## src/rtl/mem_wb_stage_pkg.sv

```systemverilog
// Shared encodings and widths for the MEM/WB write-back stage.
package mem_wb_stage_pkg;

    localparam int DATA_W = 32;
    localparam int ADDR_W = 5;

    typedef enum logic [1:0] {
        RW_NONE = 2'b00,
        RW_WR   = 2'b01,
        RW_LUI  = 2'b10,
        RW_WR2  = 2'b11
    } regwrite_e;

    typedef enum logic [2:0] {
        LT_LW  = 3'b000,
        LT_LB  = 3'b001,
        LT_LBU = 3'b010,
        LT_LH  = 3'b011,
        LT_LHU = 3'b100
    } loadtype_e;

endpackage

```

## src/rtl/mem_wb_stage_load_formatter.sv

```systemverilog
// Big-endian load extraction/extension of a 32-bit memory word; purely combinational.
module load_formatter
    import mem_wb_stage_pkg::*;
(
    input  logic [0:DATA_W-1] memdata,
    input  logic [0:1]        offset,
    input  logic [2:0]        loadtype,
    output logic [0:DATA_W-1] formatted,
    output logic              misaligned
);

    logic [0:7]  byte_sel;
    logic [0:15] half_sel;

    always_comb begin
        // Byte offset 0 is the most significant byte of the word.
        case (offset)
            2'd0:    byte_sel = memdata[0:7];
            2'd1:    byte_sel = memdata[8:15];
            2'd2:    byte_sel = memdata[16:23];
            default: byte_sel = memdata[24:31];
        endcase
        half_sel = offset[0] ? memdata[16:31] : memdata[0:15];

        formatted  = memdata;
        misaligned = 1'b0;
        case (loadtype)
            LT_LW:  misaligned = (offset != 2'b00);
            LT_LB:  formatted  = {{24{byte_sel[0]}}, byte_sel};
            LT_LBU: formatted  = {24'b0, byte_sel};
            LT_LH: begin
                formatted  = {{16{half_sel[0]}}, half_sel};
                misaligned = offset[1];
            end
            LT_LHU: begin
                formatted  = {16'b0, half_sel};
                misaligned = offset[1];
            end
            default: misaligned = 1'b1;
        endcase
    end

endmodule

```

## src/rtl/mem_wb_stage.sv

```systemverilog
// MEM/WB pipeline register: formats loads, selects write-back value, drives regfile and forwarding tap.
module mem_wb_stage
#(
    parameter int DATA_W  = mem_wb_stage_pkg::DATA_W,
    parameter int ADDR_W  = mem_wb_stage_pkg::ADDR_W,
    parameter int COUNT_W = 32
)
(
    input  logic                clk,
    input  logic                reset,
    input  logic                stall,
    input  logic                flush,
    input  logic                in_valid,
    input  logic [1:0]          in_regwrite,
    input  logic                in_memtoreg,
    input  logic [2:0]          in_loadtype,
    input  logic [0:ADDR_W-1]   in_writeadd,
    input  logic [0:DATA_W-1]   in_aluresult,
    input  logic [0:DATA_W-1]   in_memdata,
    output logic [0:ADDR_W-1]   writeadd,
    output logic [0:DATA_W-1]   writedata,
    output logic [1:0]          RegWrite,
    output logic                wb_valid,
    output logic                fwd_en,
    output logic [0:ADDR_W-1]   fwd_add,
    output logic [0:DATA_W-1]   fwd_data,
    output logic                misalign,
    output logic [COUNT_W-1:0]  retired_count
);
    import mem_wb_stage_pkg::*;

    logic [0:DATA_W-1] fmt_data;
    logic              fmt_misaligned;
    logic              use_mem;
    logic [0:DATA_W-1] wb_value;
    logic              mis_next;
    logic [1:0]        rw_next;

    load_formatter u_fmt (
        .memdata    (in_memdata),
        .offset     (in_aluresult[DATA_W-2:DATA_W-1]),
        .loadtype   (in_loadtype),
        .formatted  (fmt_data),
        .misaligned (fmt_misaligned)
    );

    // lui always writes back the raw ALU result, even if memtoreg is set.
    assign use_mem  = in_memtoreg && (in_regwrite != RW_LUI);
    assign wb_value = use_mem ? fmt_data : in_aluresult;
    assign mis_next = in_valid && use_mem && fmt_misaligned;
    assign rw_next  = (!in_valid || mis_next || (in_writeadd == '0)) ? RW_NONE : in_regwrite;

    always_ff @(posedge clk) begin
        if (reset) begin
            writeadd      <= '0;
            writedata     <= '0;
            RegWrite      <= RW_NONE;
            wb_valid      <= 1'b0;
            misalign      <= 1'b0;
            retired_count <= '0;
        end else if (flush) begin
            wb_valid <= 1'b0;
            RegWrite <= RW_NONE;
            misalign <= 1'b0;
        end else if (!stall) begin
            writeadd  <= in_writeadd;
            writedata <= wb_value;
            RegWrite  <= rw_next;
            wb_valid  <= in_valid;
            misalign  <= mis_next;
            if (in_valid) begin
                retired_count <= retired_count + COUNT_W'(1);
            end
        end
    end

    // The register file shifts lui data into the upper half; forward what it will store.
    assign fwd_en   = wb_valid && (RegWrite != RW_NONE);
    assign fwd_add  = writeadd;
    assign fwd_data = (RegWrite == RW_LUI)
                    ? {writedata[DATA_W/2:DATA_W-1], {(DATA_W/2){1'b0}}}
                    : writedata;

endmodule

```

## config.mk

```make
export PLATFORM = ihp-sg13g2
export DESIGN_NAME = mem_wb_stage
export DESIGN_NICKNAME = d
export VERILOG_FILES = /design/src/rtl/mem_wb_stage_pkg.sv /design/src/rtl/mem_wb_stage_load_formatter.sv /design/src/rtl/mem_wb_stage.sv
export SDC_FILE = /design/constraint.sdc
export NUM_CORES = 1
export LEC_CHECK = 0
export BUFFER_PORTS_ARGS = -buffer_cell sg13g2_buf_2
export CORE_MARGIN = 20
export CORE_UTILIZATION = 45
export DETAILED_ROUTE_END_ITERATION = 10
export PLACE_DENSITY = 0.82
export SYNTH_ARGS = -nofsm -noshare
export SYNTH_HDL_FRONTEND = slang
export SYNTH_SLANG_ARGS = --single-unit
```

## constraint.sdc

```tcl
create_clock -name clk -period 2.22 [get_ports clk]
set_input_delay 0.333 -clock clk [delete_from_list [all_inputs] [get_ports clk]]
set_output_delay 0.333 -clock clk [all_outputs]
set_load 0.01 [all_outputs]
```

==> results of run 1 <==
## layout make-up
cell class | count | area [um^2]
clock buffer | 17 | 392
tie | 73 | 530
timing repair buffer | 243 | 2110
fill | 1016 | 7030
multi-input combinational | 429 | 4390
sequential | 73 | 3580
inverter | 29 | 158
clock inverter | 7 | 38.1
## synthesized netlist by cell type
| library cell | n | area share, % |
|---|---|---|
| dfrbpq_1 | 73 | 42 |
| nor2_1 | 59 | 5.0 |
| a21oi_1 | 47 | 5.0 |
| o21ai_1 | 46 | 4.9 |
| nand2_1 | 38 | 3.2 |
| buf_1 | 36 | 3.0 |
| a22oi_1 | 31 | 3.9 |
| inv_1 | 29 | 1.8 |
| and2_1 | 22 | 2.3 |
| nor3_1 | 21 | 2.2 |
| nor2b_1 | 20 | 2.1 |
| a221oi_1 | 19 | 3.2 |
| nor4_1 | 19 | 2.4 |
| mux2_1 | 16 | 3.4 |
| xnor2_1 | 16 | 2.7 |
| nand3_1 | 14 | 1.5 |
| a21o_1 | 11 | 1.6 |
| buf_2 | 10 | 1.1 |
| nand4_1 | 10 | 1.3 |
| or3_1 | 8 | 1.2 |
| xor2_1 | 8 | 1.4 |
| nand2b_1 | 5 | 0.53 |
| and3_1 | 4 | 0.59 |
| or2_1 | 3 | 0.32 |
| and4_1 | 2 | 0.34 |
| buf_8 | 2 | 0.55 |
| nand3b_1 | 2 | 0.30 |
| nor3_2 | 2 | 0.38 |
| nor4_2 | 2 | 0.51 |
| a21oi_2 | 1 | 0.17 |
| buf_16 | 1 | 0.53 |
| buf_4 | 1 | 0.17 |
| mux4_1 | 1 | 0.44 |
| nand2b_2 | 1 | 0.17 |
| or4_1 | 1 | 0.17 |
| tiehi | 1 | 0.084 |
## state kept, by name, summed over array words and instances (netlist names)
name           cells
retired_count     32
writedata         32
fwd_add            5
RegWrite           2
misalign           1
wb_valid           1
## per-layer routing
metal	up-vias	wire, um	part of all wire (%)	track usage [%]
Metal1	2626	-	-	-
Metal2	2240	12000	52	24.4
Metal3	156	10200	44	15.4
Metal4	2	879	3.8	0.130
Metal5	-	2	0.0087	0
## worst paths after layout
check,cells after the start,to,slack [ns],from
max,5,fwd_data[11],0.47,RegWrite[0]
min,3,fwd_add[3],0.19,in_writeadd[3]
max reg2reg,6,retired_count[31],0.77,retired_count[2]
min reg2reg,2,fwd_add[3],0.31,fwd_add[3]
## stage by stage
step | power (mW) | util, % | instance area, um^2 | hold WS, ns | setup WS (ns)
3_3_place_gp | 2.27 | 59.1 | 10800 | 0.306 | 0.653
5_1_grt | 3.29 | 61.4 | 11200 | 0.158 | 0.309
6_report | 3.18 | 61.4 | 11200 | 0.185 | 0.468
4_1_cts | 3.20 | 61.4 | 11200 | 0.161 | 0.434
3_5_place_dp | 2.27 | 59.1 | 10800 | 0.307 | 0.627
2_1_floorplan | 2.09 | - | 9110 | 0.304 | 0.809
## cell families after synthesis
family,count (synthesis),share of synthesized area [%]
simple gates,233,24.5
mux,17,3.82
flops,73,41.6
buf+inv,79,7.18
compound gates,155,18.7
other cells,1,0.0845
xor+xnor,24,4.06
## worst max-delay path: stages (launching register included)
cell	delay [ns]
dfrbpq_1	0.23
nand2b_1	0.18
buf_1	0.21
buf_1	0.18
mux2_1	0.19
buf_2	0.09
## power by group through the flow
stage,registers [mW],logic (mW),clock network [mW]
floorplan,1.88,0.202,0
global placement,1.89,0.384,0
detailed placement,1.89,0.387,0
CTS,1.87,0.388,0.940
global route,1.87,0.430,0.988
finish,1.87,0.394,0.921
==> flow_metrics.py, run 1 <==
metrics = {
    "global_route": {
        "globalRouteOverflowTotal": 0,
        "grt_pass1_wl_mm": 34.3,
        "grt_pass1_vias": 4929,
        "grt_max_degree": 17,
        "gr-usage-all-layers_pct": 9.72,
        "antenna_found_initial": 0,
    },
    "placed_design": {
        "routabilityCongestion": 0.595,
        "dpl.hpwl_mm": 19.2,
        "portBuffers": 190,
        "place_inst": 847,
    },
    "routing": {
        "drt-initial-drc-count": 375,
        "wl_per_cell_um": 26.5,
        "vias": 5024,
        "drtPass1Iterations": 5,
        "wl_mm": 23.1,
        "ant_nets": 0,
        "drc": 0,
        "via_per_inst": 5.77,
    },
    "yosys": {
        "yosys_warnings": 1,
        "syn_area_per_cell_um2": 14.8,
        "synth.yosys.seq_area_share_pct": 41.6,
        "synthCells": 582,
        "yosys.cell_types.count": 36,
        "syn-cell-area_um2": 8590,
        "synth-seq-cells": 73,
    },
    "worst_setup_path": {
        "crit_type": "flop to primary output",
        "cp-end-kind": "primary output",
        "crit_path_max_fanout": 8,
        "critPathArrivalTime_ns": 1.42,
        "critPathLaunchType": "flop",
        "critPathRequiredTime_ns": 1.89,
    },
    "timing": {
        "period_share_pct": 78.9,
        "fmax_ghz": 0.571,
        "worst_clock_skew_ns": 0.00685,
        "drv_slew": 0,
        "timing.slew.headroom_pct": 84.0,
        "worstMarginPinSlew_ns": 0.400,
        "drv_fanout": 1,
        "rsz0062_at_grt": "no",
        "hold_violations": 0,
        "finalSetupViolCount": 0,
        "layout_min_cycle_time_ns": 1.75,
        "fin_setup_tns_ns": 0,
    },
    "cts": {
        "htreeDepth": 4,
        "cts_root_buf": "buf_4",
        "cts_setup_buffers": 0,
        "cts.sinks": 73,
        "cts_repair_resize_count": 0,
        "cts_hold_buf": 0,
        "cts-buffers-inserted": 17,
        "clk_pin_slew_worst_paths_ns": 0.03,
        "clk_latency_ns": 0.33,
        "cts_tree": "done",
        "clock_path_buffers": 2,
    },
    "cells_and_area": {
        "num-nets-final": 946,
        "drive_gt1_share_pct": 24.5,
        "finalNonFillerCells": 871,
        "final_cell_mix": "190 x buf_2, 73 x dfrbpq_1, 73 x tiehi, 59 x nor2_1, 53 x buf_1",
        "final_common_cell": "buf_2",
        "area_growth_pct": 30.3,
        "antenna_cells": 0,
    },
    "floorplanning": {
        "io_pins": 191,
        "taps": 0,
        "die-area_um2": 31700,
        "rows": 35,
        "die_y_um": 178,
        "die_width_um": 178,
        "coreArea_um2": 18200,
        "start_util_pct": 47.1,
    },
    "power_and_ir_drop": {
        "comb_power_share_pct": 12.4,
        "p_sw_share_pct": 19.6,
        "clockPowerShare_pct": 28.9,
        "p_switching_uw": 623,
        "intPower_mw": 2.56,
        "p_per_area_nw_per_um2": 284,
        "p_leak_nw": 493,
        "p_seq_share_pct": 58.7,
        "vdd_drop_max_mv": 3.61,
    },
    "status": {
        "status": "finished with violations",
        "violations": "fanout limit",
    },
    "flow_run": {
        "cap_violations": 0,
    },
    "min_path": {
        "hp-class": "input port to flop",
    },
}
(Power assumes the default switching activity.)
==> inputs of run 2 (changes only) <==
- PLACE_DENSITY: 0.82 -> 0.85
- clock period: 2.22 -> 1.5 ns (I/O delays scaled with it)
==> flow_metrics.py, run 2 (synthesis results as in run 1) <==
metrics = {
    "status": {
        "status": "finished with violations",
        "violations": "fanout limit",
    },
    "cells_and_area": {
        "drive_gt1_share_pct": 25.4,
        "final_common_cell": "buf_2",
        "final_cell_mix": "197 x buf_2, 73 x tiehi, 72 x dfrbpq_1, 59 x nor2_1, 50 x buf_1",
        "antenna_cells": 0,
        "num-nets-final": 952,
        "area_growth_pct": 31.2,
        "post-route-util_pct": 61.9,
    },
    "flow_run": {
        "cap_violations": 0,
    },
    "cts": {
        "clock_path_buffers": 2,
        "cts_root_buf": "buf_4",
        "cts.sinks": 73,
        "htreeDepth": 4,
        "cts_tree": "done",
        "clk_pin_slew_worst_paths_ns": 0.03,
        "cts-buffers-inserted": 17,
        "clk_latency_ns": 0.34,
    },
    "worst_setup_path": {
        "cp-end-kind": "primary output",
        "crit_top_cell": "buf_2",
        "crit_start": "RegWrite[0]",
        "rr_startpoint": "retired_count[1]",
        "path_cells": "nand2b_1 > buf_2 > buf_1 > mux2_1 > buf_2",
        "critPathLaunchType": "flop",
        "crit_path_max_fanout": 6,
        "ff2ff_setup_slack_ns": 0.10,
        "critPathArrivalTime_ns": 1.20,
        "cpPeakStageDelay_ns": 0.22,
        "cp_num_buf_inv": 3,
        "critPathRequiredTime_ns": 1.27,
        "critPathSlowestCell": "dfrbpq_2",
        "cp_top_family": "buffers and inverters",
        "r2r-end": "retired_count[29]",
        "crit_type": "flop to primary output",
        "worst-r2r-cell-count": 6,
    },
    "timing": {
        "period_share_pct": 95.3,
        "fin_setup_tns_ns": 0,
        "drv_slew": 0,
        "timing.slew.headroom_pct": 82.7,
        "fmax_ghz": 0.700,
        "finalSetupViolCount": 0,
        "layout_min_cycle_time_ns": 1.43,
        "rsz0062_at_grt": "yes",
        "worstMarginPinSlew_ns": 0.435,
        "drv_fanout": 1,
        "worst_clock_skew_ns": 0.00417,
        "hold_violations": 0,
    },
    "global_route": {
        "globalRouteOverflowTotal": 0,
        "antenna_found_initial": 0,
        "grt_util_metal3_pct": 15.8,
        "top_usage_layer": "Metal2",
        "grt_use_metal2_pct": 24.6,
        "grt_pass1_vias": 5071,
        "grt_pass1_wl_mm": 34.9,
        "use_metal4_pct": 0.346,
        "grt_max_degree": 17,
        "gr-usage-all-layers_pct": 9.92,
    },
    "floorplanning": {
        "io_pins": 191,
        "coreArea_um2": 18200,
        "rows": 35,
        "taps": 0,
        "die_y_um": 178,
        "start_util_pct": 47.1,
        "die_width_um": 178,
        "die-area_um2": 31700,
    },
    "min_path": {
        "hold_start": "in_writeadd[0]",
        "min_to": "fwd_add[0]",
        "hp-class": "input port to flop",
        "whs_path_depth": 3,
    },
    "placed_design": {
        "dpl.hpwl_mm": 19.4,
        "portBuffers": 190,
        "routabilityCongestion": 0.600,
    },
    "routing": {
        "ant_nets": 0,
        "wl_mm": 23.5,
        "via_per_inst": 5.78,
        "drtPass1Iterations": 4,
        "vias": 5069,
        "drc": 0,
        "drt-initial-drc-count": 329,
        "wl_per_cell_um": 26.8,
    },
    "power_and_ir_drop": {
        "vdd_drop_max_mv": 8.83,
        "p_leak_nw": 489,
        "p_per_area_nw_per_um2": 418,
    },
}
[run 2: cell count changes in the layout (fill, tap and decap cells not counted)]
cell      delta
buf_1        -3
buf_2        +7
buf_4        +1
buf_8        +1
dfrbpq_1     -1
dfrbpq_2     +1
[run 2: worst max-delay path by stage]
stage / to / slack [ns] / cells past startpoint
2_1_floorplan: retired_count[24] / 0.20 / 8
3_3_place_gp: retired_count[28] / 0.12 / 7
3_5_place_dp: retired_count[28] / 0.09 / 7
4_1_cts: fwd_data[4] / 0.01 / 5
5_1_grt: fwd_data[13] / -0.004 / 5
6_report: fwd_data[13] / 0.07 / 5
[run 2: worst reg2reg max path: stages (launching register included)]
cell      delay [ns]
dfrbpq_1        0.24
nand4_1         0.17
or4_1           0.24
buf_1           0.16
nor4_2          0.23
nand3b_1        0.12
a21oi_1         0.10
[run 2: power breakdown]
group / total (mW) / internal (mW) / switching [mW]
Sequential: 2.77 / 2.72 / 0.0452
Clock: 1.35 / 0.818 / 0.532
Combinational: 0.593 / 0.256 / 0.337
Total: 4.71 / 3.79 / 0.914
[run 2: metal layers]
metal   routed length [um]  part of all wire (%)  up-vias
Metal5                   0                     0        -
Metal4                 906                   3.8        0
Metal3               10500                    45      141
Metal2               12100                    51     2303
Metal1                   -                     -     2625
[run 2: per-stage QoR]
stage,cell area [um^2],hold WS [ns],setup slack [ns],cells,power [mW]
3_5_place_dp,10800,0.304,0.0856,852,3.37
6_report,11300,0.0649,0.0709,877,4.71
4_1_cts,11300,0.0536,0.0141,877,4.72
2_1_floorplan,9110,0.304,0.197,654,3.09
3_3_place_gp,10800,0.297,0.124,852,3.36
5_1_grt,11300,0.0435,-0.00438,877,4.86
[run 2: what timing repair did]
| action | CTS | global route |
|---|---|---|
| setup buffers | 1 | 0 |
| endpoints found under the hold margin | 0 | 0 |
| hold buffers | 0 | 0 |
| resized for setup | 0 | 3 |
| endpoints found under the setup margin | 7 | 12 |
[run 2: final cells by class]
cell class | instances | area, um^2
Timing Repair Buffer | 249 | 2190
Inverter | 29 | 158
Clock buffer | 17 | 392
Clock inverter | 7 | 38.1
Multi-Input combinational cell | 429 | 4390
Tie cell | 73 | 530
Sequential cell | 73 | 3580
Fill cell | 1003 | 6950
==> inputs of run 3 (changes only) <==
- CORE_ASPECT_RATIO: not set -> 1.4
==> flow_metrics.py, run 3 (synthesis results as in run 1) <==
metrics = {
    "status": {
        "status": "finished with violations",
        "violations": "fanout limit",
    },
    "flow_run": {
        "cap_violations": 0,
    },
    "worst_setup_path": {
        "critPathLaunchType": "flop",
        "path_cells": "and4_1 > nand3_1 > or3_1 > buf_4 > or3_1 > a21oi_1",
        "critPathArrivalTime_ns": 1.55,
        "cpPeakStageDelay_ns": 0.27,
        "critPathRequiredTime_ns": 1.66,
        "crit_path_max_fanout": 8,
        "critPathSlowestCell": "or3_1",
        "crit_type": "flop to flop",
        "cp_num_buf_inv": 1,
        "crit_top_cell": "or3_1",
        "rr_startpoint": "retired_count[13]",
        "cp_top_family": "simple AND/OR/NAND/NOR gates",
        "worst-r2r-cell-count": 6,
        "r2r-end": "retired_count[30]",
        "ff2ff_setup_slack_ns": 0.11,
        "cp-end-kind": "flop",
    },
    "global_route": {
        "grt_pass1_wl_mm": 35.5,
        "grt_pass1_vias": 5108,
        "gr-usage-all-layers_pct": 10.0,
        "globalRouteOverflowTotal": 0,
        "grt_max_degree": 17,
        "antenna_found_initial": 0,
    },
    "cts": {
        "clk_latency_ns": 0.29,
        "htreeDepth": 4,
        "cts_hold_buf": 0,
        "cts_root_buf": "buf_8",
        "cts-buffers-inserted": 17,
        "cts_tree": "done",
        "clk_pin_slew_worst_paths_ns": 0.03,
        "clock_path_buffers": 2,
        "cts.sinks": 73,
    },
    "routing": {
        "wl_per_cell_um": 26.5,
        "vias": 5138,
        "wl_metal4_mm": 1.14,
        "wl_mm": 23.5,
        "metal2Wirelength_mm": 12.5,
        "drtPass1Iterations": 4,
        "ant_nets": 0,
        "metal3_length_mm": 9.88,
        "drt-initial-drc-count": 439,
        "via_per_inst": 5.78,
        "drc": 0,
    },
    "power_and_ir_drop": {
        "vdd_drop_max_mv": 4.24,
        "p_per_area_nw_per_um2": 480,
        "p_leak_nw": 481,
    },
    "min_path": {
        "whs_path_depth": 3,
        "hp-class": "input port to flop",
        "hold_start": "in_writeadd[3]",
        "min_to": "fwd_add[3]",
    },
    "timing": {
        "fin_setup_tns_ns": 0,
        "fmax_ghz": 0.722,
        "rsz0062_at_grt": "no",
        "drv_slew": 0,
        "hold_violations": 0,
        "timing.slew.headroom_pct": 87.7,
        "layout_min_cycle_time_ns": 1.39,
        "worstMarginPinSlew_ns": 0.309,
        "drv_fanout": 1,
        "period_share_pct": 92.4,
        "worst_clock_skew_ns": 0.00508,
        "finalSetupViolCount": 0,
    },
    "floorplanning": {
        "taps": 0,
        "start_util_pct": 46.6,
        "die_y_um": 203,
        "coreArea_um2": 18400,
        "io_pins": 191,
        "die_width_um": 157,
        "die-area_um2": 31900,
        "rows": 42,
    },
    "placed_design": {
        "routabilityCongestion": 0.603,
        "portBuffers": 190,
        "dpl.hpwl_mm": 19.5,
        "place_inst": 864,
    },
    "cells_and_area": {
        "final_cell_mix": "198 x buf_2, 73 x dfrbpq_1, 73 x tiehi, 61 x buf_1, 59 x nor2_1",
        "drive_gt1_share_pct": 25.1,
        "final_common_cell": "buf_2",
        "area_growth_pct": 36.3,
        "antenna_cells": 0,
        "num-nets-final": 964,
        "finalNonFillerCells": 889,
    },
}
==> run 3: cell types whose count changed in the layout (fill, tap and decap cells not counted) <==
cell      change
buf_1        +11
buf_16       +16
buf_2         +1
buf_8        -16
dfrbpq_1      +1
dfrbpq_2      -1
==> run 3: area by class of cell <==
| class | instances | area (um^2) |
|---|---|---|
| clock buffer | 17 | 749 |
| multi-input combinational | 429 | 4390 |
| timing repair buffer | 261 | 2270 |
| tie | 73 | 530 |
| sequential | 73 | 3580 |
| inverter | 29 | 158 |
| clock inverter | 7 | 38.1 |
| fill | 1020 | 6730 |
==> run 3: layer usage <==
metal	track usage [%]	vias up	share of wire, %
Metal1	-	2663	-
Metal2	25.9	2300	53
Metal3	14.7	175	42
Metal4	0.591	0	4.9
Metal5	0	-	0
==> run 3: what timing repair did <==
action,in CTS,in global routing
setup buffers,1,0
pin swaps,0,0
gates resized for setup,0,2
setup endpoints to repair,7,7
endpoints found under the hold margin,0,0
==> run 3: worst max-delay path by stage <==
stage	depth (start not counted)	start	slack, ns	to
final	6	retired_count[13]	0.11	retired_count[30]
after global routing	6	retired_count[2]	0.004	retired_count[22]
after CTS	6	RegWrite[0]	0.06	fwd_data[27]
after detailed placement	6	in_loadtype[1]	0.08	writedata[1]
after global placement	6	in_loadtype[1]	0.12	writedata[3]
after floorplan	8	stall	0.20	retired_count[24]
==> run 3: worst register-to-register path, delay by kind of cell (launching register included) <==
| kind | cells | stage delay (ns) |
|---|---|---|
| compound gates | 1 | 0.07 |
| buf+inv | 1 | 0.12 |
| flops | 1 | 0.22 |
| simple gates | 4 | 0.84 |
==> run 3: per-stage QoR <==
step | power, mW | worst slack (ns) | utilization (%) | area (um^2) | hold WS (ns)
finish | 5.62 | 0.114 | 63.5 | 11700 | 0.116
global route | 5.81 | 0.00424 | 63.5 | 11700 | 0.0940
CTS | 5.66 | 0.0625 | 63.5 | 11700 | 0.0954
detailed placement | 3.37 | 0.0775 | 59.1 | 10900 | 0.297
global placement | 3.37 | 0.120 | 59.1 | 10900 | 0.296
floorplan | 3.09 | 0.197 | - | 9110 | 0.304
==> run 3: power by group <==
part	switching (mW)	internal, mW	total, mW
combinational	0.337	0.257	0.594
sequential	0.0442	2.72	2.77
clock	0.653	1.61	2.26
total	1.03	4.59	5.62
